The PDK used here is ASAP7 with modified .lib files: the timing, capacitance and power values were changed, while the .lef, .gds and wire RC files are unchanged. All results below are for the modified .lib, and differ from what the original PDK gives.

`src/rtl/bcd_pkg.sv`:
```
// Shared types and helpers for the sequential binary-to-BCD converter.
package bcd_pkg;

  typedef enum logic [1:0] {
    IDLE,
    SHIFT,
    DONE
  } state_e;

  localparam int unsigned BCD_W = 4;
  localparam logic [3:0]  NINE  = 4'd9;

  // Double-dabble correction: a digit of 5..9 would exceed 9 after doubling.
  function automatic logic [3:0] add3(input logic [3:0] d);
    return (d >= 4'd5) ? d + 4'd3 : d;
  endfunction

endpackage

```
`src/rtl/bcd_add3.sv`:
```
// Single-digit conditional +3 corrector; no carry out of the digit.
module bcd_add3
  import bcd_pkg::*;
(
  input  logic [BCD_W-1:0] d_i,
  output logic [BCD_W-1:0] d_o
);

  assign d_o = add3(d_i);

endmodule

```
`src/rtl/bcd_ndigit.sv`:
```
// Iterative double-dabble binary-to-BCD converter with start/busy/done handshake.
// Define BCD_SAT_EN to clamp overflowed results to all nines.
module bcd_ndigit
  import bcd_pkg::*;
#(
  parameter int DIGITS = 4,
  parameter int BIN_W  = 14
) (
  input  logic                  clk,
  input  logic                  rst,
  input  logic                  start,
  input  logic [BIN_W-1:0]      value,
  output logic                  busy,
  output logic                  done,
  output logic [4*DIGITS-1:0]   digits,
  output logic                  overflow
);

  localparam int CNT_W = $clog2(BIN_W + 1);
  localparam int ACC_W = BCD_W * (DIGITS + 1);

  state_e              state_q, state_d;
  logic [BIN_W-1:0]    sr_q, sr_d;
  logic [ACC_W-1:0]    acc_q, acc_d, acc_adj;
  logic [CNT_W-1:0]    cnt_q, cnt_d;
  logic                busy_q, busy_d;
  logic                done_q, done_d;
  logic                ovf_q, ovf_d;
  logic [4*DIGITS-1:0] dig_q, dig_d;
  logic [4*DIGITS-1:0] result;
  logic                guard_nz;

  for (genvar g = 0; g < DIGITS + 1; g++) begin : g_add3
    bcd_add3 u_add3 (
      .d_i (acc_q[g*BCD_W +: BCD_W]),
      .d_o (acc_adj[g*BCD_W +: BCD_W])
    );
  end

  // The guard digit catches any value too large for the visible digits.
  assign guard_nz = (acc_q[ACC_W-1 -: BCD_W] != '0);

  always_comb begin
    result = acc_q[4*DIGITS-1:0];
`ifdef BCD_SAT_EN
    if (guard_nz) result = {DIGITS{NINE}};
`endif
  end

  always_comb begin
    state_d = state_q;
    sr_d    = sr_q;
    acc_d   = acc_q;
    cnt_d   = cnt_q;
    dig_d   = dig_q;
    ovf_d   = ovf_q;
    done_d  = 1'b0;
    case (state_q)
      SHIFT: begin
        {acc_d, sr_d} = {acc_adj[ACC_W-2:0], sr_q, 1'b0};
        cnt_d         = cnt_q - CNT_W'(1);
        if (cnt_q == CNT_W'(1)) state_d = DONE;
      end
      DONE: begin
        dig_d   = result;
        ovf_d   = guard_nz;
        done_d  = 1'b1;
        state_d = IDLE;
      end
      default: state_d = IDLE;
    endcase
    // A new request is taken in IDLE and also in the DONE cycle.
    if (start && (state_q != SHIFT)) begin
      sr_d    = value;
      acc_d   = '0;
      cnt_d   = CNT_W'(BIN_W);
      state_d = SHIFT;
    end
    busy_d = (state_d == SHIFT);
  end

  always_ff @(posedge clk or negedge rst) begin
    if (!rst) begin
      state_q <= IDLE;
      sr_q    <= '0;
      acc_q   <= '0;
      cnt_q   <= '0;
      busy_q  <= 1'b0;
      done_q  <= 1'b0;
      ovf_q   <= 1'b0;
      dig_q   <= '0;
    end else begin
      state_q <= state_d;
      sr_q    <= sr_d;
      acc_q   <= acc_d;
      cnt_q   <= cnt_d;
      busy_q  <= busy_d;
      done_q  <= done_d;
      ovf_q   <= ovf_d;
      dig_q   <= dig_d;
    end
  end

  assign busy     = busy_q;
  assign done     = done_q;
  assign digits   = dig_q;
  assign overflow = ovf_q;

endmodule

```
`config.mk`:
```
export PLATFORM = asap7
export DESIGN_NAME = bcd_ndigit
export DESIGN_NICKNAME = d
export VERILOG_FILES = /design/src/rtl/bcd_pkg.sv /design/src/rtl/bcd_add3.sv /design/src/rtl/bcd_ndigit.sv
export SDC_FILE = /design/constraint.sdc
export NUM_CORES = 1
export LEC_CHECK = 0
export BC_NLDM_LIB_FILES = /design/modified/asap7sc7p5t_AO_RVT_FF_nldm_211120.lib /design/modified/asap7sc7p5t_INVBUF_RVT_FF_nldm_220122.lib /design/modified/asap7sc7p5t_OA_RVT_FF_nldm_211120.lib /design/modified/asap7sc7p5t_SIMPLE_RVT_FF_nldm_211120.lib /design/modified/asap7sc7p5t_SEQ_RVT_FF_nldm_220123.lib
export BUFFER_PORTS_ARGS = -buffer_cell BUFx4_ASAP7_75t_R
export CORE_MARGIN = 1.2
export CORE_UTILIZATION = 50
export CORNER = BC
export CTS_CLUSTER_DIAMETER = 30
export DETAILED_ROUTE_END_ITERATION = 8
export GPL_ROUTABILITY_DRIVEN = 0
export PLACE_DENSITY = 0.73
export SYNTH_ARGS = -nofsm -noshare
export SYNTH_HDL_FRONTEND = slang
export SYNTH_HIERARCHICAL = 1
export SYNTH_MINIMUM_KEEP_SIZE = 0
export SYNTH_SLANG_ARGS = --single-unit
```
`constraint.sdc`:
```
# times in ps, capacitances in fF
create_clock -name clk -period 270 [get_ports clk]
set_input_delay 40.5 -clock clk [delete_from_list [all_inputs] [get_ports clk]]
set_output_delay 40.5 -clock clk [all_outputs]
set_load 3 [all_outputs]
```
`asap7_excerpts/config.mk`:
```
# Excerpt of asap7/config.mk
# A value set with ?= is a default, which the design's own settings replace.
export DONT_USE_CELLS          = *x1p*_ASAP7* *xp*_ASAP7*
export DONT_USE_CELLS          += SDF* ICG*
export IO_PLACER_H             ?= M4
export IO_PLACER_V             ?= M5
export MIN_ROUTING_LAYER       ?= M2
export MIN_CLK_ROUTING_LAYER   ?= M4
export MAX_ROUTING_LAYER       ?= M7
```
`asap7_excerpts/tech.lef`:
```
# Excerpt of asap7/lef/asap7_tech_1x_201209.lef
LAYER M2
  TYPE ROUTING ;
  DIRECTION HORIZONTAL ;
  WIDTH 0.018 ;
  PITCH 0.045 0.036 ;
END M2
LAYER M3
  TYPE ROUTING ;
  DIRECTION VERTICAL ;
  PITCH 0.036 ;
  WIDTH 0.018 ;
END M3
LAYER M4
  TYPE ROUTING ;
  DIRECTION HORIZONTAL ;
  PITCH 0.048 ;
  WIDTH 0.024 ;
END M4
LAYER M5
  TYPE ROUTING ;
  DIRECTION VERTICAL ;
  PITCH 0.048 ;
  WIDTH 0.024 ;
END M5
LAYER M6
  TYPE ROUTING ;
  DIRECTION HORIZONTAL ;
  PITCH 0.064 ;
  WIDTH 0.032 ;
END M6
LAYER M7
  TYPE ROUTING ;
  DIRECTION VERTICAL ;
  PITCH 0.064 ;
  WIDTH 0.032 ;
  TYPE ROUTING ;
  DIRECTION VERTICAL ;
END M7
# Excerpt of asap7/lef/asap7sc7p5t_28_R_1x_220121a.lef
SITE asap7sc7p5t
  CLASS CORE ;
  SIZE 0.054 BY 0.270 ;
END asap7sc7p5t
```
`asap7_excerpts/setRC.tcl`:
```
# Excerpt of asap7/setRC.tcl
# Resistance in kohm and capacitance in fF, per um of wire. Final timing uses extracted values instead.
set_layer_rc -layer M2 -resistance 4.62311E-02 -capacitance 1.84542E-01
set_layer_rc -layer M3 -resistance 3.63251E-02 -capacitance 1.53955E-01
set_layer_rc -layer M4 -resistance 2.03083E-02 -capacitance 1.89434E-01
set_layer_rc -layer M5 -resistance 1.93005E-02 -capacitance 1.71593E-01
set_layer_rc -layer M6 -resistance 1.18619E-02 -capacitance 1.76146E-01
set_layer_rc -layer M7 -resistance 1.25311E-02 -capacitance 1.47030E-01
set_wire_rc -signal -resistance 3.23151E-02 -capacitance 1.73323E-01
set_wire_rc -clock -resistance 5.13971E-02 -capacitance 1.44549E-01
```
`asap7_excerpts/modified/cells.lib`:
```
/* Modified .lib (not the original ASAP7 values) */
/* An excerpt, not the whole library; the values are the modified ones that the flow read. Cells:
   for some kinds of gate, the type with the most instances after synthesis (run 1). Some cells of
   the worst setup path after synthesis (run 1) are included. Some of that path's arcs have their
   delay table, with only the index points near the path's slews and loads. Where several tables fit
   an arc's edges, the slowest sets its delay; tables that set no delay on this path are left out.
   The other tables are samples, cut to their first index points. All files have the units and
   conditions of the first. Other cells, attributes and tables are omitted. */
/* /design/modified/asap7sc7p5t_AO_RVT_FF_nldm_211120.lib (modified) */
library (asap7sc7p5t_AO_RVT_FF_nldm_211120) {
  delay_model : table_lookup;
  capacitive_load_unit (1,ff);
  leakage_power_unit : "1pW";
  time_unit : "1ps";
  voltage_unit : "1V";
  input_threshold_pct_fall : 50;
  input_threshold_pct_rise : 50;
  nom_voltage : 0.77;
  output_threshold_pct_fall : 50;
  output_threshold_pct_rise : 50;
  slew_lower_threshold_pct_fall : 10;
  slew_lower_threshold_pct_rise : 10;
  slew_upper_threshold_pct_fall : 90;
  slew_upper_threshold_pct_rise : 90;
  lu_table_template (delay_template_7x7_x1) {
    variable_1 : input_net_transition;
    variable_2 : total_output_net_capacitance;
  }
  power_lut_template (power_template_7x7_x1) {
    variable_1 : input_transition_time;
    variable_2 : total_output_net_capacitance;
  }
  cell (AO21x1_ASAP7_75t_R) {
    area : 0.08748;
    leakage_power () {
      value : 82.8353;
    }
    pin (Y) {
      direction : output;
      function : "(A1 * A2) + (B)";
      internal_power () {
        related_pin : "B";
        when : "(!A1 * !A2)";
        rise_power (power_template_7x7_x1) {
          index_1 ("5, 10");
          index_2 ("0.72, 1.44, 2.88");
          values ( \
            "0.135774, 0.142161, 0.1477", \
            "0.129254, 0.13451, 0.140244" \
          );
        }
      }
    }
    pin (A1) {
      direction : input;
      capacitance : 0.551807;
      rise_capacitance : 0.551807;
      fall_capacitance : 0.544321;
    }
    pin (A2) {
      direction : input;
      capacitance : 0.564414;
      rise_capacitance : 0.564414;
      fall_capacitance : 0.564261;
    }
    pin (B) {
      direction : input;
      capacitance : 0.564672;
      rise_capacitance : 0.557868;
      fall_capacitance : 0.564672;
    }
  }
  cell (AO21x2_ASAP7_75t_R) {
    area : 0.10206;
    pin (Y) {
      direction : output;
      function : "(A1 * A2) + (B)";
      timing () {
        related_pin : "B";
        timing_sense : positive_unate;
        timing_type : combinational;
        when : "(!A1 * !A2)";
        cell_rise (delay_template_7x7_x1) {
          index_1 ("10, 20");
          index_2 ("1.44, 2.88");
          values ( \
            "20.2534, 23.584", \
            "24.3235, 27.6366" \
          );
        }
      }
    }
    pin (A1) {
      direction : input;
      capacitance : 0.551475;
      rise_capacitance : 0.551475;
      fall_capacitance : 0.545487;
    }
    pin (A2) {
      direction : input;
      capacitance : 0.565647;
      rise_capacitance : 0.565579;
      fall_capacitance : 0.565647;
    }
    pin (B) {
      direction : input;
      capacitance : 0.565872;
      rise_capacitance : 0.559468;
      fall_capacitance : 0.565872;
    }
  }
}
/* /design/modified/asap7sc7p5t_INVBUF_RVT_FF_nldm_220122.lib (modified) */
library (asap7sc7p5t_INVBUF_RVT_FF_nldm_211120) {
  lu_table_template (delay_template_7x7_x1) {
    variable_1 : input_net_transition;
    variable_2 : total_output_net_capacitance;
  }
  cell (BUFx2_ASAP7_75t_R) {
    area : 0.0729;
    leakage_power () {
      value : 93.0671;
    }
    pin (Y) {
      direction : output;
      function : "A";
      timing () {
        related_pin : "A";
        timing_sense : positive_unate;
        timing_type : combinational;
        cell_rise (delay_template_7x7_x1) {
          index_1 ("5, 10");
          index_2 ("1.44, 2.88, 5.76");
          values ( \
            "18.7362, 22.1129, 28.1005", \
            "20.9875, 24.3556, 30.3468" \
          );
        }
      }
    }
    pin (A) {
      direction : input;
      capacitance : 0.484715;
      rise_capacitance : 0.484715;
      fall_capacitance : 0.484433;
    }
  }
  cell (INVx1_ASAP7_75t_R) {
    area : 0.04374;
    leakage_power () {
      value : 33.2685;
    }
    pin (Y) {
      direction : output;
      function : "!A";
      timing () {
        related_pin : "A";
        timing_sense : negative_unate;
        timing_type : combinational;
        cell_rise (delay_template_7x7_x1) {
          index_1 ("20, 40");
          index_2 ("2.88, 5.76, 11.52, 23.04");
          values ( \
            "32.4701, 47.8294, 78.1976, 138.881", \
            "43.3102, 61.8294, 92.679, 153.605" \
          );
        }
      }
    }
    pin (A) {
      direction : input;
      capacitance : 0.519624;
      rise_capacitance : 0.519595;
      fall_capacitance : 0.519624;
    }
  }
  cell (INVx3_ASAP7_75t_R) {
    area : 0.0729;
    pin (Y) {
      direction : output;
      function : "!A";
      timing () {
        related_pin : "A";
        timing_sense : negative_unate;
        timing_type : combinational;
        cell_fall (delay_template_7x7_x1) {
          index_1 ("80, 160");
          index_2 ("1.44, 2.88");
          values ( \
            "18.5067, 26.2117", \
            "21.6982, 31.9873" \
          );
        }
      }
    }
    pin (A) {
      direction : input;
      capacitance : 1.48918;
      rise_capacitance : 1.48859;
      fall_capacitance : 1.48918;
    }
  }
}
/* /design/modified/asap7sc7p5t_OA_RVT_FF_nldm_211120.lib (modified) */
library (asap7sc7p5t_OA_RVT_FF_nldm_211120) {
  lu_table_template (delay_template_7x7_x1) {
    variable_1 : input_net_transition;
    variable_2 : total_output_net_capacitance;
  }
  power_lut_template (power_template_7x7_x1) {
    variable_1 : input_transition_time;
    variable_2 : total_output_net_capacitance;
  }
  cell (OA211x2_ASAP7_75t_R) {
    area : 0.11664;
    pin (Y) {
      direction : output;
      function : "(A1 * B * C) + (A2 * B * C)";
      timing () {
        related_pin : "C";
        timing_sense : positive_unate;
        timing_type : combinational;
        when : "(A1 * A2 * B)";
        cell_fall (delay_template_7x7_x1) {
          index_1 ("10, 20, 40");
          index_2 ("1.44, 2.88, 5.76");
          values ( \
            "48.74, 53.7001, 61.5663", \
            "54.3172, 59.2856, 67.1262", \
            "66.3782, 71.35, 79.1681" \
          );
        }
      }
    }
    pin (A1) {
      direction : input;
      capacitance : 0.465403;
      rise_capacitance : 0.46151;
      fall_capacitance : 0.465403;
    }
    pin (A2) {
      direction : input;
      capacitance : 0.49056;
      rise_capacitance : 0.490258;
      fall_capacitance : 0.49056;
    }
    pin (B) {
      direction : input;
      capacitance : 0.375835;
      rise_capacitance : 0.375835;
      fall_capacitance : 0.37005;
    }
    pin (C) {
      direction : input;
      capacitance : 0.384644;
      rise_capacitance : 0.384644;
      fall_capacitance : 0.377662;
    }
  }
  cell (OA21x2_ASAP7_75t_R) {
    area : 0.10206;
    leakage_power () {
      value : 158.647;
    }
    pin (Y) {
      direction : output;
      function : "(A1 * B) + (A2 * B)";
      internal_power () {
        related_pin : "B";
        when : "(!A1 * A2)";
        rise_power (power_template_7x7_x1) {
          index_1 ("5, 10");
          index_2 ("1.44, 2.88, 5.76");
          values ( \
            "0.205623, 0.215139, 0.225743", \
            "0.200036, 0.20892, 0.220087" \
          );
        }
      }
    }
    pin (A1) {
      direction : input;
      capacitance : 0.531787;
      rise_capacitance : 0.524703;
      fall_capacitance : 0.531787;
    }
    pin (A2) {
      direction : input;
      capacitance : 0.557701;
      rise_capacitance : 0.557701;
      fall_capacitance : 0.557642;
    }
    pin (B) {
      direction : input;
      capacitance : 0.547236;
      rise_capacitance : 0.547236;
      fall_capacitance : 0.541157;
    }
  }
}
/* /design/modified/asap7sc7p5t_SIMPLE_RVT_FF_nldm_211120.lib (modified) */
library (asap7sc7p5t_SIMPLE_RVT_FF_nldm_250407) {
  lu_table_template (delay_template_7x7) {
    variable_1 : input_net_transition;
    variable_2 : total_output_net_capacitance;
  }
  cell (AND3x1_ASAP7_75t_R) {
    area : 0.08748;
    cell_leakage_power : 108.975;
    leakage_power () {
      value : 108.975;
    }
    pin (Y) {
      direction : output;
      function : "(A * B * C)";
      timing () {
        related_pin : "C";
        timing_sense : positive_unate;
        timing_type : combinational;
        cell_rise (delay_template_7x7) {
          index_1 ("5, 10, 20");
          index_2 ("0.72, 1.44, 2.88");
          values ( \
            "31.0133, 35.7283, 43.7866", \
            "32.2252, 36.9318, 44.9946", \
            "34.3947, 39.117, 47.2015" \
          );
        }
      }
    }
    pin (A) {
      direction : input;
      capacitance : 0.489991;
      rise_capacitance : 0.489316;
      fall_capacitance : 0.489991;
    }
    pin (B) {
      direction : input;
      capacitance : 0.459335;
      rise_capacitance : 0.459335;
      fall_capacitance : 0.450957;
    }
    pin (C) {
      direction : input;
      capacitance : 0.484063;
      rise_capacitance : 0.484063;
      fall_capacitance : 0.475108;
    }
  }
  cell (NAND2x1_ASAP7_75t_R) {
    area : 0.08748;
    cell_leakage_power : 74.4833;
    leakage_power () {
      value : 74.4833;
    }
    pin (Y) {
      direction : output;
      function : "(!A) + (!B)";
      timing () {
        related_pin : "A";
        timing_sense : negative_unate;
        timing_type : combinational;
        cell_rise (delay_template_7x7) {
          index_1 ("5, 10");
          index_2 ("0.72, 1.44");
          values ( \
            "9.61613, 12.0989", \
            "11.6485, 14.1462" \
          );
        }
      }
    }
    pin (A) {
      direction : input;
      capacitance : 0.863184;
      rise_capacitance : 0.863184;
      fall_capacitance : 0.836248;
    }
    pin (B) {
      direction : input;
      capacitance : 0.86444;
      rise_capacitance : 0.863152;
      fall_capacitance : 0.86444;
    }
  }
  cell (NOR2x1_ASAP7_75t_R) {
    area : 0.08748;
    cell_leakage_power : 81.6538;
    leakage_power () {
      value : 81.6538;
    }
    pin (Y) {
      direction : output;
      function : "(!A * !B)";
    }
    pin (A) {
      direction : input;
      capacitance : 0.958707;
      rise_capacitance : 0.92642;
      fall_capacitance : 0.958707;
    }
    pin (B) {
      direction : input;
      capacitance : 0.971687;
      rise_capacitance : 0.971687;
      fall_capacitance : 0.969962;
    }
  }
  cell (NOR2x2_ASAP7_75t_R) {
    area : 0.1458;
    pin (Y) {
      direction : output;
      function : "(!A * !B)";
      timing () {
        related_pin : "B";
        timing_sense : negative_unate;
        timing_type : combinational;
        cell_rise (delay_template_7x7) {
          index_1 ("10, 20, 40, 80");
          index_2 ("1.44, 2.88");
          values ( \
            "13.4646, 17.2431", \
            "16.6635, 21.6686", \
            "20.9561, 27.4442", \
            "26.568, 35.1088" \
          );
        }
      }
    }
    pin (A) {
      direction : input;
      capacitance : 1.85531;
      rise_capacitance : 1.79413;
      fall_capacitance : 1.85531;
    }
    pin (B) {
      direction : input;
      capacitance : 1.95939;
      rise_capacitance : 1.95939;
      fall_capacitance : 1.95568;
    }
  }
  cell (OR5x1_ASAP7_75t_R) {
    area : 0.11664;
    cell_leakage_power : 85.9126;
    leakage_power () {
      value : 85.9126;
    }
    pin (Y) {
      direction : output;
      function : "(A) + (B) + (C) + (D) + (E)";
      timing () {
        related_pin : "A";
        timing_sense : positive_unate;
        timing_type : combinational;
        cell_rise (delay_template_7x7) {
          index_1 ("5, 10, 20");
          index_2 ("0.72, 1.44, 2.88");
          values ( \
            "18.5908, 21.9124, 27.94", \
            "20.9466, 24.2677, 30.3098", \
            "24.8434, 28.2002, 34.2664" \
          );
        }
      }
    }
    pin (A) {
      direction : input;
      capacitance : 0.385791;
      rise_capacitance : 0.385791;
      fall_capacitance : 0.384496;
    }
    pin (B) {
      direction : input;
      capacitance : 0.355285;
      rise_capacitance : 0.347537;
      fall_capacitance : 0.355285;
    }
    pin (C) {
      direction : input;
      capacitance : 0.353922;
      rise_capacitance : 0.345798;
      fall_capacitance : 0.353922;
    }
    pin (D) {
      direction : input;
      capacitance : 0.354198;
      rise_capacitance : 0.345443;
      fall_capacitance : 0.354198;
    }
    pin (E) {
      direction : input;
      capacitance : 0.381921;
      rise_capacitance : 0.372609;
      fall_capacitance : 0.381921;
    }
  }
  cell (TIEHIx1_ASAP7_75t_R) {
    area : 0.04374;
    cell_leakage_power : 1.6605;
    leakage_power () {
      value : 1.6605;
    }
    pin (H) {
      direction : output;
      function : "1";
    }
  }
  cell (XOR2x2_ASAP7_75t_R) {
    area : 0.16038;
    cell_leakage_power : 216.076;
    leakage_power () {
      value : 216.076;
    }
    pin (Y) {
      direction : output;
      function : "(A * !B) + (!A * B)";
      timing () {
        related_pin : "A";
        timing_sense : non_unate;
        timing_type : combinational;
        cell_rise (delay_template_7x7) {
          index_1 ("5, 10, 20");
          index_2 ("1.44, 2.88, 5.76");
          values ( \
            "38.727, 43.0612, 50.4393", \
            "41.187, 45.5281, 52.9048", \
            "45.4653, 49.81, 57.1913" \
          );
        }
      }
    }
    pin (A) {
      direction : input;
      capacitance : 0.866369;
      rise_capacitance : 0.799286;
      fall_capacitance : 0.866369;
    }
    pin (B) {
      direction : input;
      capacitance : 0.941114;
      rise_capacitance : 0.941114;
      fall_capacitance : 0.935424;
    }
  }
}
/* /design/modified/asap7sc7p5t_SEQ_RVT_FF_nldm_220123.lib (modified) */
library (asap7sc7p5t_SEQ_RVT_FF_nldm_220123) {
  lu_table_template (delay_template_7x7) {
    variable_1 : input_net_transition;
    variable_2 : total_output_net_capacitance;
  }
  power_lut_template (passive_power_template_7x1) {
    variable_1 : input_transition_time;
  }
  cell (DFFASRHQNx1_ASAP7_75t_R) {
    area : 0.37908;
    leakage_power () {
      value : 183.044;
    }
    pin (QN) {
      direction : output;
      function : "IQN";
      timing () {
        related_pin : "CLK";
        timing_sense : non_unate;
        timing_type : rising_edge;
        cell_fall (delay_template_7x7) {
          index_1 ("5, 10");
          index_2 ("1.44, 2.88, 5.76");
          values ( \
            "76.0285, 87.9024, 106.013", \
            "78.9185, 90.7937, 108.899" \
          );
        }
      }
    }
    pin (CLK) {
      direction : input;
      capacitance : 0.447805;
      rise_capacitance : 0.447805;
      fall_capacitance : 0.447633;
      internal_power () {
        when : "(!D * !RESETN * !SETN * !QN)";
        rise_power (passive_power_template_7x1) {
          index_1 ("5, 10");
          values ( \
            "0.451575, 0.445041" \
          );
        }
      }
    }
    pin (D) {
      direction : input;
      capacitance : 0.554852;
      rise_capacitance : 0.554852;
      fall_capacitance : 0.552255;
    }
    pin (RESETN) {
      direction : input;
      capacitance : 0.714589;
      rise_capacitance : 0.714589;
      fall_capacitance : 0.71227;
    }
    pin (SETN) {
      direction : input;
      capacitance : 1.03637;
      rise_capacitance : 1.03428;
      fall_capacitance : 1.03637;
    }
    ff (IQN,IQNN) {
      clear : "!SETN";
      clocked_on : "CLK";
      next_state : "!D";
      preset : "!RESETN";
    }
  }
}
```
# results with the modified .lib
# Word level (Yosys, flattened, before mapping)
# Index checks and enable logic that the tools add are counted.
# totals
regBits	59
out_inout_bits	19
# op_classes
n_addsub	6
order_cmp	5
eq_ne	5
muxes	15
reduce_logical	3
# ops
op	n
$mux W20	2
$mux W14	2
$mux W4	6
$ge A4 B3 Y1 const B	5
$add A4 B2 Y4 const B	4
$mux W2	3
$eq A2 B1 Y1 const B	2
$eq A4 B1 Y1 const B	1
$reduce_bool A4 Y1	1
$sub A4 B1 Y4 const B	1
$add A3 B2 Y3 const B	1
$mux W3	1
$eq A2 B2 Y1 const B	1
$ne A2 B1 Y1 const B	1
$reduce_bool A2 Y1	1
$logic_and A1 B1 Y1	1
$mux W1	1

# Longest topological paths before layout
# Gate-level depths: netlist (run 1).
# depth
word_depth	5
ltp_mapped	6
mapped_depth_nobuf	6

# By module
# Netlist (run 1), hierarchy kept.
# modules_own_cells
module	n_inst	cells_each	area_per_inst_um2	seq_area_each_um2
bcd_ndigit	1	299	42.982	21.987
bcd_add3	5	13	1.443	0.000

# Worst setup path before layout (run 1)
# Ideal clock, no wire load.
# synth_timing
path_type	reg2reg
startpoint	register acc_q[12]
endpoint	register acc_q[14]
setup_time_ps	28.0
arrival_ps	283.4
slack_ps	-41.5
stages_incl_launch_ff	7
period_less_slack_ps	311.5
cell_sequence	DFFASRHQNx1 -> INVx1 -> INVx3 -> OA211x2 -> NOR2x2 -> AND3x1 -> AO21x2
# synth_between
elab_chain_len	4
# synth_rtl
element	line	text
start: declaration	bcd_ndigit.sv:24	logic [ACC_W-1:0] acc_q, acc_d, acc_adj;
start signal: assignment	bcd_ndigit.sv:86	acc_q <= '0;
start signal: assignment	bcd_ndigit.sv:95	acc_q <= acc_d;
$add A4 B2 Y4 or $ge A4 B3 Y1 (tied branches)	bcd_pkg.sv:15	return (d >= 4'd5) ? d + 4'd3 : d;
$mux W4 (*)	bcd_pkg.sv:15	
named net acc_adj[13]	bcd_ndigit.sv:24	
$mux W20 (*)	bcd_ndigit.sv:58	case (state_q)
$mux W20 (*)	bcd_ndigit.sv:73	if (start && (state_q != SHIFT)) begin
# Mark *: on every way through the listed nets, which the timed path passes. The rest lies on a longest branch. The select of a mux whose other input is x is not followed.
# A chain may end at the register's enable or synchronous reset.

# Worst setup path after layout (run 1)
# Ends and elaborated chain as after synthesis.

# Use of the excerpt's cells after synthesis (run 1)
# synth_cell_usage
cell	n	total_area_um2
DFFASRHQNx1	58	21.987
INVx1	56	2.449
AO21x1	39	3.412
NOR2x1	36	3.149
OA21x2	34	3.470
AND3x1	22	1.925
OA211x2	12	1.400
BUFx2	11	0.802
NOR2x2	10	1.458
INVx3	10	0.729
AO21x2	9	0.919
XOR2x2	5	0.802
NAND2x1	5	0.437
OR5x1	2	0.233
TIEHIx1	1	0.044
other types (18)	54	6.984
total	364	50.199

# Slew, load and delay along the worst setup path after synthesis (run 1)
# Ideal clock, no wire load.
# synth_launch
path_type	reg2reg
launch_clock_arrival_ps	0.0
# synth_path_arcs
cell	pins	edge_in_out	in_slew_ps	load_cap_fF	cell_delay_ps
DFFASRHQNx1	CLK to QN	rise to fall	0.0	1.48	73.5
INVx1	A to Y	fall to rise	36.2	6.17	61.4
INVx3	A to Y	rise to fall	86.4	1.48	19.0
OA211x2	C to Y	fall to fall	30.4	1.96	62.4
NOR2x2	B to Y	fall to rise	23.0	0.48	13.8
AND3x1	C to Y	rise to rise	18.0	0.56	32.9
AO21x2	B to Y	rise to rise	15.5	0.55	20.5
# synth_path_end
arrival_ps	283.4
required_time_ps	242.0
slack_ps	-41.5

# results with the modified .lib
==> results of run 1 <==
-- area by class of cell --
type	count	area [um^2]	share of cell area
clock buffer	13	1.443	0.02144
clock inverter	3	0.2479	0.003681
inverter	69	3.762	0.05587
multi-input combinational	211	22.23	0.3302
sequential	58	21.99	0.3265
tap	72	2.100	0.03118
tie	58	2.537	0.03768
timing repair buffer	124	13.02	0.1934
-- repair_timing --
action	CTS	global route
pin swaps	8	8
hold endpoints to repair	58	1
gates cloned	1	3
resized for setup	17	19
hold buffers	4	1
setup endpoints to repair	27	53
setup buffers	14	12
-- metal layers --
layer / wire (um) / vias up
M7: 0 / -
M6: 0 / 0
M5: 26 / 0
M4: 85 / 27
M3: 535 / 178
M2: 383 / 2121
M1: - / 1473
-- sequential cells by signal, summed over array words and instances (netlist names) --
register	cells
digits	16
overflow	1
done	1
sr_q	14
acc_q	20
state_q	2
cnt_q	4
-- per-stage QoR --
step,setup TNS [ps],hold slack [ps]
after floorplan,-125.6,8.722
after global placement,-109.5,57.07
after detailed placement,-131.1,57.47
after CTS,-276.7,3.794
after global routing,-554.7,7.768
final,-328.1,14.81
-- worst max-delay path by stage --
stage,from,to,slack [ps],cells past startpoint
4_1_cts,acc_q[12],acc_q[15],-23,6
6_report,acc_q[12],acc_q[14],-26,6
3_3_place_gp,acc_q[8],acc_q[12],-19,6
5_1_grt,acc_q[12],acc_q[16],-33,6
3_5_place_dp,acc_q[8],acc_q[12],-20,6
2_1_floorplan,acc_q[12],acc_q[16],-17,6
-- where the power goes --
group          internal [mW]  total, mW  switching, mW  leakage [nW]
clock network          0.119      0.235          0.116          1.37
logic                  0.831       1.39          0.558          37.7
registers              0.650      0.733         0.0824          6.19
-- critical path: cells and delay by family, from the launching register on --
family	cells	cell delay (ps)
AOI/OAI and AO/OA	2	75
buffers and inverters	2	50
DFF	1	98
and+or+nand+nor	2	48
==> impl_metrics.ini, run 1 <==
[power]
total_power_mw = 2.357
p_leak_nw = 45.27
ir_drop_uv = 11730
powerDensity_nw_per_um2 = 35010

[floorplanning]
die-area_um2 = 153.6
die_x_um = 12.40
ios = 36
core.rowCount = 36
die_y_um = 12.40
start_util = 0.5172
core_area_um2 = 96.58

[finish]
layout_commonest_cell = BUFx3
final_cell_count_no_fill = 608
fillerInstances = 502
drive_above_1_share = 0.4720
final_area_um2 = 67.33
final_cell_mix = BUFx3, DFFASRHQNx1, TIEHIx1
final_util = 0.6972
nets = 548
syn2layout_area_growth_pct = 34.79
diodes = 0

[routing]
detailedRoute.firstIterationViolations = 82
drt-total-wl_um = 1030
vias = 3799
drt_pass1_iterations = 4
drtAntennaViolNets = 0
avgViaCountPerCell = 6.248
drcViolationCount = 0
wl_per_cell_um = 1.694

[run_status]
failed_checks = setup timing
status = complete, but fails checks

[setup_path]
criticalPathCategory = reg -> reg
cp_max_fo = 4
cp.required_ps = 313
r2r_setup_slack_ps = -26
max_stage_delay_ps = 98
crit_chain = INVx3 -> INVx3 -> OA211x2 -> NOR2x2 -> AND3x1 -> AO21x2
r2r-end = acc_q[14]
crit_slowest_cell = DFFASRHQNx1
r2r_start = acc_q[12]
worstPathArrival_ps = 338
cp_common_cell = INVx3
start_kind = flop
crit_path_end_kind = flop
reg2regPathDepth = 6

[sta]
maxSlewHeadroom = 0.4764
min_period_ps = 295.9
worst_pin_slew_ps = 167.5
setup_ws_ps = -25.90
fin_crit_sh = 1.096
rsz0062_at_grt = true
hold_violations = 0
setup_viol = 27
final_max_slew_viol_count = 0
max_clock_freq_mhz = 3380
finClkSkew_ps = 5.029

[global_routing]
grt_pass1_wl_um = 1619
grtUsagem3 = 0.1686
grt.overflow.total = 0
grt_usage = 0.08201
busiest_layer = M2
grtUsagem4 = 0.02385
grt_max_degree = 40
grt_pass1_vias = 3538
grtUsagem2 = 0.1847

[synthesis]
synthCells = 362
ys_warn_count = 37
postSynthAreaPerCell_um2 = 0.1380
netlist_area_um2 = 49.95

[worst_hold_path]
min_to = sr_q[10]
hold_path.class = in -> reg
hold_depth = 3
min_from = value[10]

[placed_design]
placedCellCount = 558
pre_cts_ws_ps = -19.68
placed_cell_area_um2 = 61.28
port_buffers = 35
dp_hpwl_um = 627.5

[clock_tree]
root_buffer = BUFx2
cts-htree-levels = 3
clkSinkCount = 58
cts.path.max_buffers = 2
numCtsBuffers = 9
path_clk_slew_ps = 34
clock_latency_ps = 65
cts_tree = done

[run]
drv_cap = 0
Note: power is estimated with default switching activity, not from simulation.
==> run 2: changes to the inputs <==
Settings changed: SETUP_SLACK_MARGIN set to 50.0.
# results with the modified .lib
==> run 2 against run 1 <==
Effect of this change:
- clock skew rose by 0.27 ps
- the run still ends with setup timing unresolved
- utilization grew 3.6 points
- global-route usage grew 1.1 points
- critical path depth is the same
- total power up 4.9%
- combinational power grew 9%
- cell area is 5.1% higher
- critical endpoint is now acc_q[4]
- via count increased by 5.8%
- die area is the same
==> impl_metrics.ini, run 2 (synthesis results as in run 1) <==
[run_status]
status = complete, but fails checks
failed_checks = setup timing

[power]
powerDensity_nw_per_um2 = 34930
p_leak_nw = 51.03
total_power_mw = 2.472
ir_drop_uv = 10800

[routing]
drcViolationCount = 0
wl_m4_um = 125
wl_m2_um = 396
drt_pass1_iterations = 4
drt-total-wl_um = 1135
wl_per_cell_um = 1.822
vias = 4019
wl_m3_um = 580
drtAntennaViolNets = 0
avgViaCountPerCell = 6.451
detailedRoute.firstIterationViolations = 111

[setup_path]
critPathBufInv = 1
worstPathArrival_ps = 335
start_kind = flop
crit_path_end_kind = flop
r2r_start = acc_q[0]
cp_max_fo = 3
crit_slowest_cell = DFFASRHQNx1
criticalPathCategory = reg -> reg
crit_chain = INVx3 -> NOR2x2 -> NOR2x1 -> XOR2x2 -> AND3x1 -> AO21x1
max_stage_delay_ps = 94
r2r_setup_slack_ps = -24
r2r-end = acc_q[4]
crit_family = flip-flops
reg2regPathDepth = 6
cp.required_ps = 311

[global_routing]
grt_max_degree = 37
grt.overflow.total = 0
grt_usage = 0.09264
grt_pass1_vias = 3779
grt_pass1_wl_um = 1827

[sta]
worst_pin_slew_ps = 133.8
min_period_ps = 294.1
fin_crit_sh = 1.089
maxSlewHeadroom = 0.5819
rsz0062_at_grt = true
finClkSkew_ps = 5.301
setup_viol = 33
final_max_slew_viol_count = 0
hold_violations = 0
fin_tns_setup_ps = -383.5
setup_ws_ps = -24.07
max_clock_freq_mhz = 3401

[clock_tree]
cts_tree = done
clock_latency_ps = 65
root_buffer = BUFx2
clkSinkCount = 58
numCtsBuffers = 9
path_clk_slew_ps = 31
cts.path.max_buffers = 2
cts-htree-levels = 3

[finish]
multi_input_comb_area_um2 = 22.80
regMostFlops = acc_q
nets = 564
drive_above_1_share = 0.5245
largest_reg_flops = 20
fillerInstances = 454
syn2layout_area_growth_pct = 41.68
final_cell_mix = BUFx3, DFFASRHQNx1, TIEHIx1
seq_area_um2 = 21.99
layout_commonest_cell = BUFx3
diodes = 0

[run]
drv_cap = 0

[worst_hold_path]
min_from = value[0]
hold_path.class = in -> reg
min_to = sr_q[0]
hold_depth = 2

[floorplanning]
start_util = 0.5172
ios = 36
die_x_um = 12.40
core_area_um2 = 96.58
die-area_um2 = 153.6
core.rowCount = 36
die_y_um = 12.40

[placed_design]
port_buffers = 35
dp_hpwl_um = 638.4
==> run 2: area by class of cell <==
cell class	instances	area share
sequential	58	0.3107
clock inverter	5	0.005562
tap	72	0.02967
multi-input combinational	214	0.3222
inverter	69	0.05727
timing repair buffer	137	0.2233
clock buffer	10	0.01545
tie	58	0.03585
==> run 2: worst max path at each step <==
stage	startpoint	cells after the start	endpoint	slack, ps
3_5_place_dp	acc_q[8]	6	acc_q[12]	-19
3_3_place_gp	acc_q[8]	6	acc_q[12]	-18
5_1_grt	acc_q[12]	6	acc_q[16]	-32
2_1_floorplan	acc_q[12]	6	acc_q[16]	-17
4_1_cts	acc_q[12]	6	acc_q[16]	-23
6_report	acc_q[0]	6	acc_q[4]	-24
==> run 2: where the power goes <==
group | internal [mW] | switching [mW] | leakage [nW]
Clock | 0.0992 | 0.117 | 1.19
Sequential | 0.650 | 0.0901 | 6.19
Combinational | 0.918 | 0.597 | 43.7
==> run 2: repair_timing <==
action	4_1_cts	5_1_grt
endpoints found under the hold margin	58	0
cloned	12	1
setup endpoints to repair	77	77
hold buffers	4	0
resized for setup	99	14
pin swaps	21	21
setup buffers	27	12
==> run 2: per-stage QoR <==
step | utilization | std cells | instance area [um^2] | hold slack (ps) | setup slack [ps]
after floorplan | - | 419 | 53.26 | 8.722 | -17.22
after global placement | 0.6288 | 552 | 60.73 | 57.49 | -18.49
after detailed placement | 0.6288 | 552 | 60.73 | 55.39 | -19.12
after CTS | 0.7153 | 610 | 69.08 | 5.720 | -22.59
after global routing | 0.7328 | 623 | 70.77 | 2.310 | -31.79
final | 0.7328 | 623 | 70.77 | 8.119 | -24.07
==> run 2: per-layer routing <==
layer | global-route usage | up-vias | part of all wire
M4 | 0.02385 | 38 | 0.11
M1 | - | 1507 | -
M3 | 0.1951 | 269 | 0.51
M2 | 0.2131 | 2205 | 0.35
M6 | 0 | 0 | 0
M7 | 0 | - | 0
M5 | 0.01918 | 0 | 0.029
==> run 3: changes to the inputs <==
Settings changed: MAX_ROUTING_LAYER set to M5.
# results with the modified .lib
==> run 3 against run 2 <==
Effect of this change:
- the run still ends with setup timing unresolved
- critical path type unchanged
- critical endpoint is now acc_q[8]
- combinational power hardly changed
- clock power is 5% higher
- register-to-register slack worse by 8 ps
- count of clock-buffer cells in the layout is 2 higher
- largest power group unchanged
==> impl_metrics.ini, run 3 (synthesis results as in run 1) <==
[routing]
highest_layer = M5
drtAntennaViolNets = 0
drcViolationCount = 0
vias = 4037
drt-total-wl_um = 1087
avgViaCountPerCell = 6.439
drt_pass1_iterations = 4
wl_m4_um = 122
wl_m2_um = 390
detailedRoute.firstIterationViolations = 133
wl_per_cell_um = 1.734
wl_m3_um = 550

[sta]
max_clock_freq_mhz = 3313
min_period_ps = 301.9
setup_ws_ps = -31.88
maxSlewHeadroom = 0.4104
worst_pin_slew_ps = 188.7
finClkSkew_ps = 5.103
fin_tns_setup_ps = -408.0
rsz0062_at_grt = true
hold_violations = 0
final_max_slew_viol_count = 0
setup_viol = 37
fin_crit_sh = 1.118

[placed_design]
dp_hpwl_um = 619.5
pre_cts_ws_ps = -19.35
port_buffers = 35
placedCellCount = 552
placed_cell_area_um2 = 60.73

[run_status]
failed_checks = setup timing
status = complete, but fails checks

[worst_hold_path]
hold_path.class = in -> reg

[clock_tree]
cts-htree-levels = 3
cts_tree = done
clkSinkCount = 58
clock_latency_ps = 65
path_clk_slew_ps = 33
root_buffer = BUFx2
numCtsBuffers = 9
cts.path.max_buffers = 2

[finish]
nets = 567
seq_area_um2 = 21.99
drive_above_1_share = 0.5243
final_area_um2 = 70.67
regMostFlops = acc_q
diodes = 0
fillerInstances = 460
layout_commonest_cell = BUFx3
largest_reg_flops = 20
multi_input_comb_area_um2 = 22.67
final_cell_count_no_fill = 627
final_cell_mix = BUFx3, DFFASRHQNx1, TIEHIx1
syn2layout_area_growth_pct = 41.48

[floorplanning]
die_x_um = 12.40
core.rowCount = 36
start_util = 0.5172
die-area_um2 = 153.6
core_area_um2 = 96.58
ios = 36
die_y_um = 12.40

[global_routing]
grt.overflow.total = 0
grt_max_degree = 42
grt_usage = 0.1173
grt_pass1_wl_um = 1764
grt_pass1_vias = 3779

[setup_path]
worstPathArrival_ps = 345
cp.required_ps = 313
cp_max_fo = 4
criticalPathCategory = reg -> reg
start_kind = flop
crit_slowest_cell = DFFASRHQNx1
crit_chain = INVx3 -> NOR2x2 -> NOR2x1 -> XOR2x2 -> AND3x1 -> AO21x1
max_stage_delay_ps = 97
crit_path_end_kind = flop

[power]
ir_drop_uv = 11750
powerDensity_nw_per_um2 = 35050
total_power_mw = 2.477
p_leak_nw = 49.71

[run]
drv_cap = 0
[run 3: changes by cell type in the layout (fill, tap and decap cells not counted)]
cell	change
AO21x1	+1
AND2x4	-2
BUFx3	+7
INVx1	+1
BUFx2	+2
BUFx6f	-6
AND2x2	+2
INVx3	-1
AO21x2	-1
BUFx4f	+2
INVx2	-1
[run 3: area by class of cell]
type | count | share of cell area
repair buffers | 140 | 0.2226
clock inverters | 4 | 0.004539
tie cells | 58 | 0.03590
well taps | 72 | 0.02971
inverters | 69 | 0.05715
multi-input cells | 214 | 0.3208
clock buffers | 12 | 0.01816
flip-flops and latches | 58 | 0.3111
[run 3: path summary, 6_finish.rpt]
check / startpoint / to / slack, ps / cells after the start
min in group asynchronous: rst / acc_q[17] / 17 / 4
min: value[5] / sr_q[5] / 14 / 3
max reg2reg: acc_q[4] / acc_q[8] / -32 / 6
min reg2reg: sr_q[13] / acc_q[0] / 73 / 1
max: acc_q[4] / acc_q[8] / -32 / 6
max in group asynchronous: rst / sr_q[0] / 134 / 5
[run 3: metal layers]
layer | up-vias | GRT usage
M7 | - | -
M5 | 0 | 0.02567
M6 | 0 | -
M3 | 268 | 0.1891
M2 | 2228 | 0.2049
M4 | 27 | 0.01834
M1 | 1514 | -
[run 3: power breakdown]
part	internal (mW)	switching (mW)
clock	0.109	0.117
sequential	0.650	0.0897
combinational	0.921	0.589
total	1.68	0.796
[run 3: repair_timing]
item / CTS / global route
endpoints found under the hold margin: 58 / 1
setup buffers: 28 / 15
hold buffers: 4 / 1
gates resized for setup: 92 / 7
pin swaps: 17 / 11
cloned: 11 / 0
endpoints found under the setup margin: 77 / 77
[run 3: through the flow]
| step | util | hold slack, ps |
|---|---|---|
| 3_3_place_gp | 0.6288 | 57.30 |
| 4_1_cts | 0.7135 | 2.968 |
| 2_1_floorplan | - | 8.722 |
| 6_report | 0.7317 | 14.19 |
| 5_1_grt | 0.7317 | 8.801 |
| 3_5_place_dp | 0.6288 | 57.17 |
[run 3: worst max-delay path, delay by kind of cell (launching register included)]
| kind | cells | cell delay (ps) |
|---|---|---|
| compound gates | 1 | 22 |
| buf+inv | 1 | 37 |
| simple gates | 3 | 80 |
| xor+xnor | 1 | 45 |
| flops | 1 | 97 |
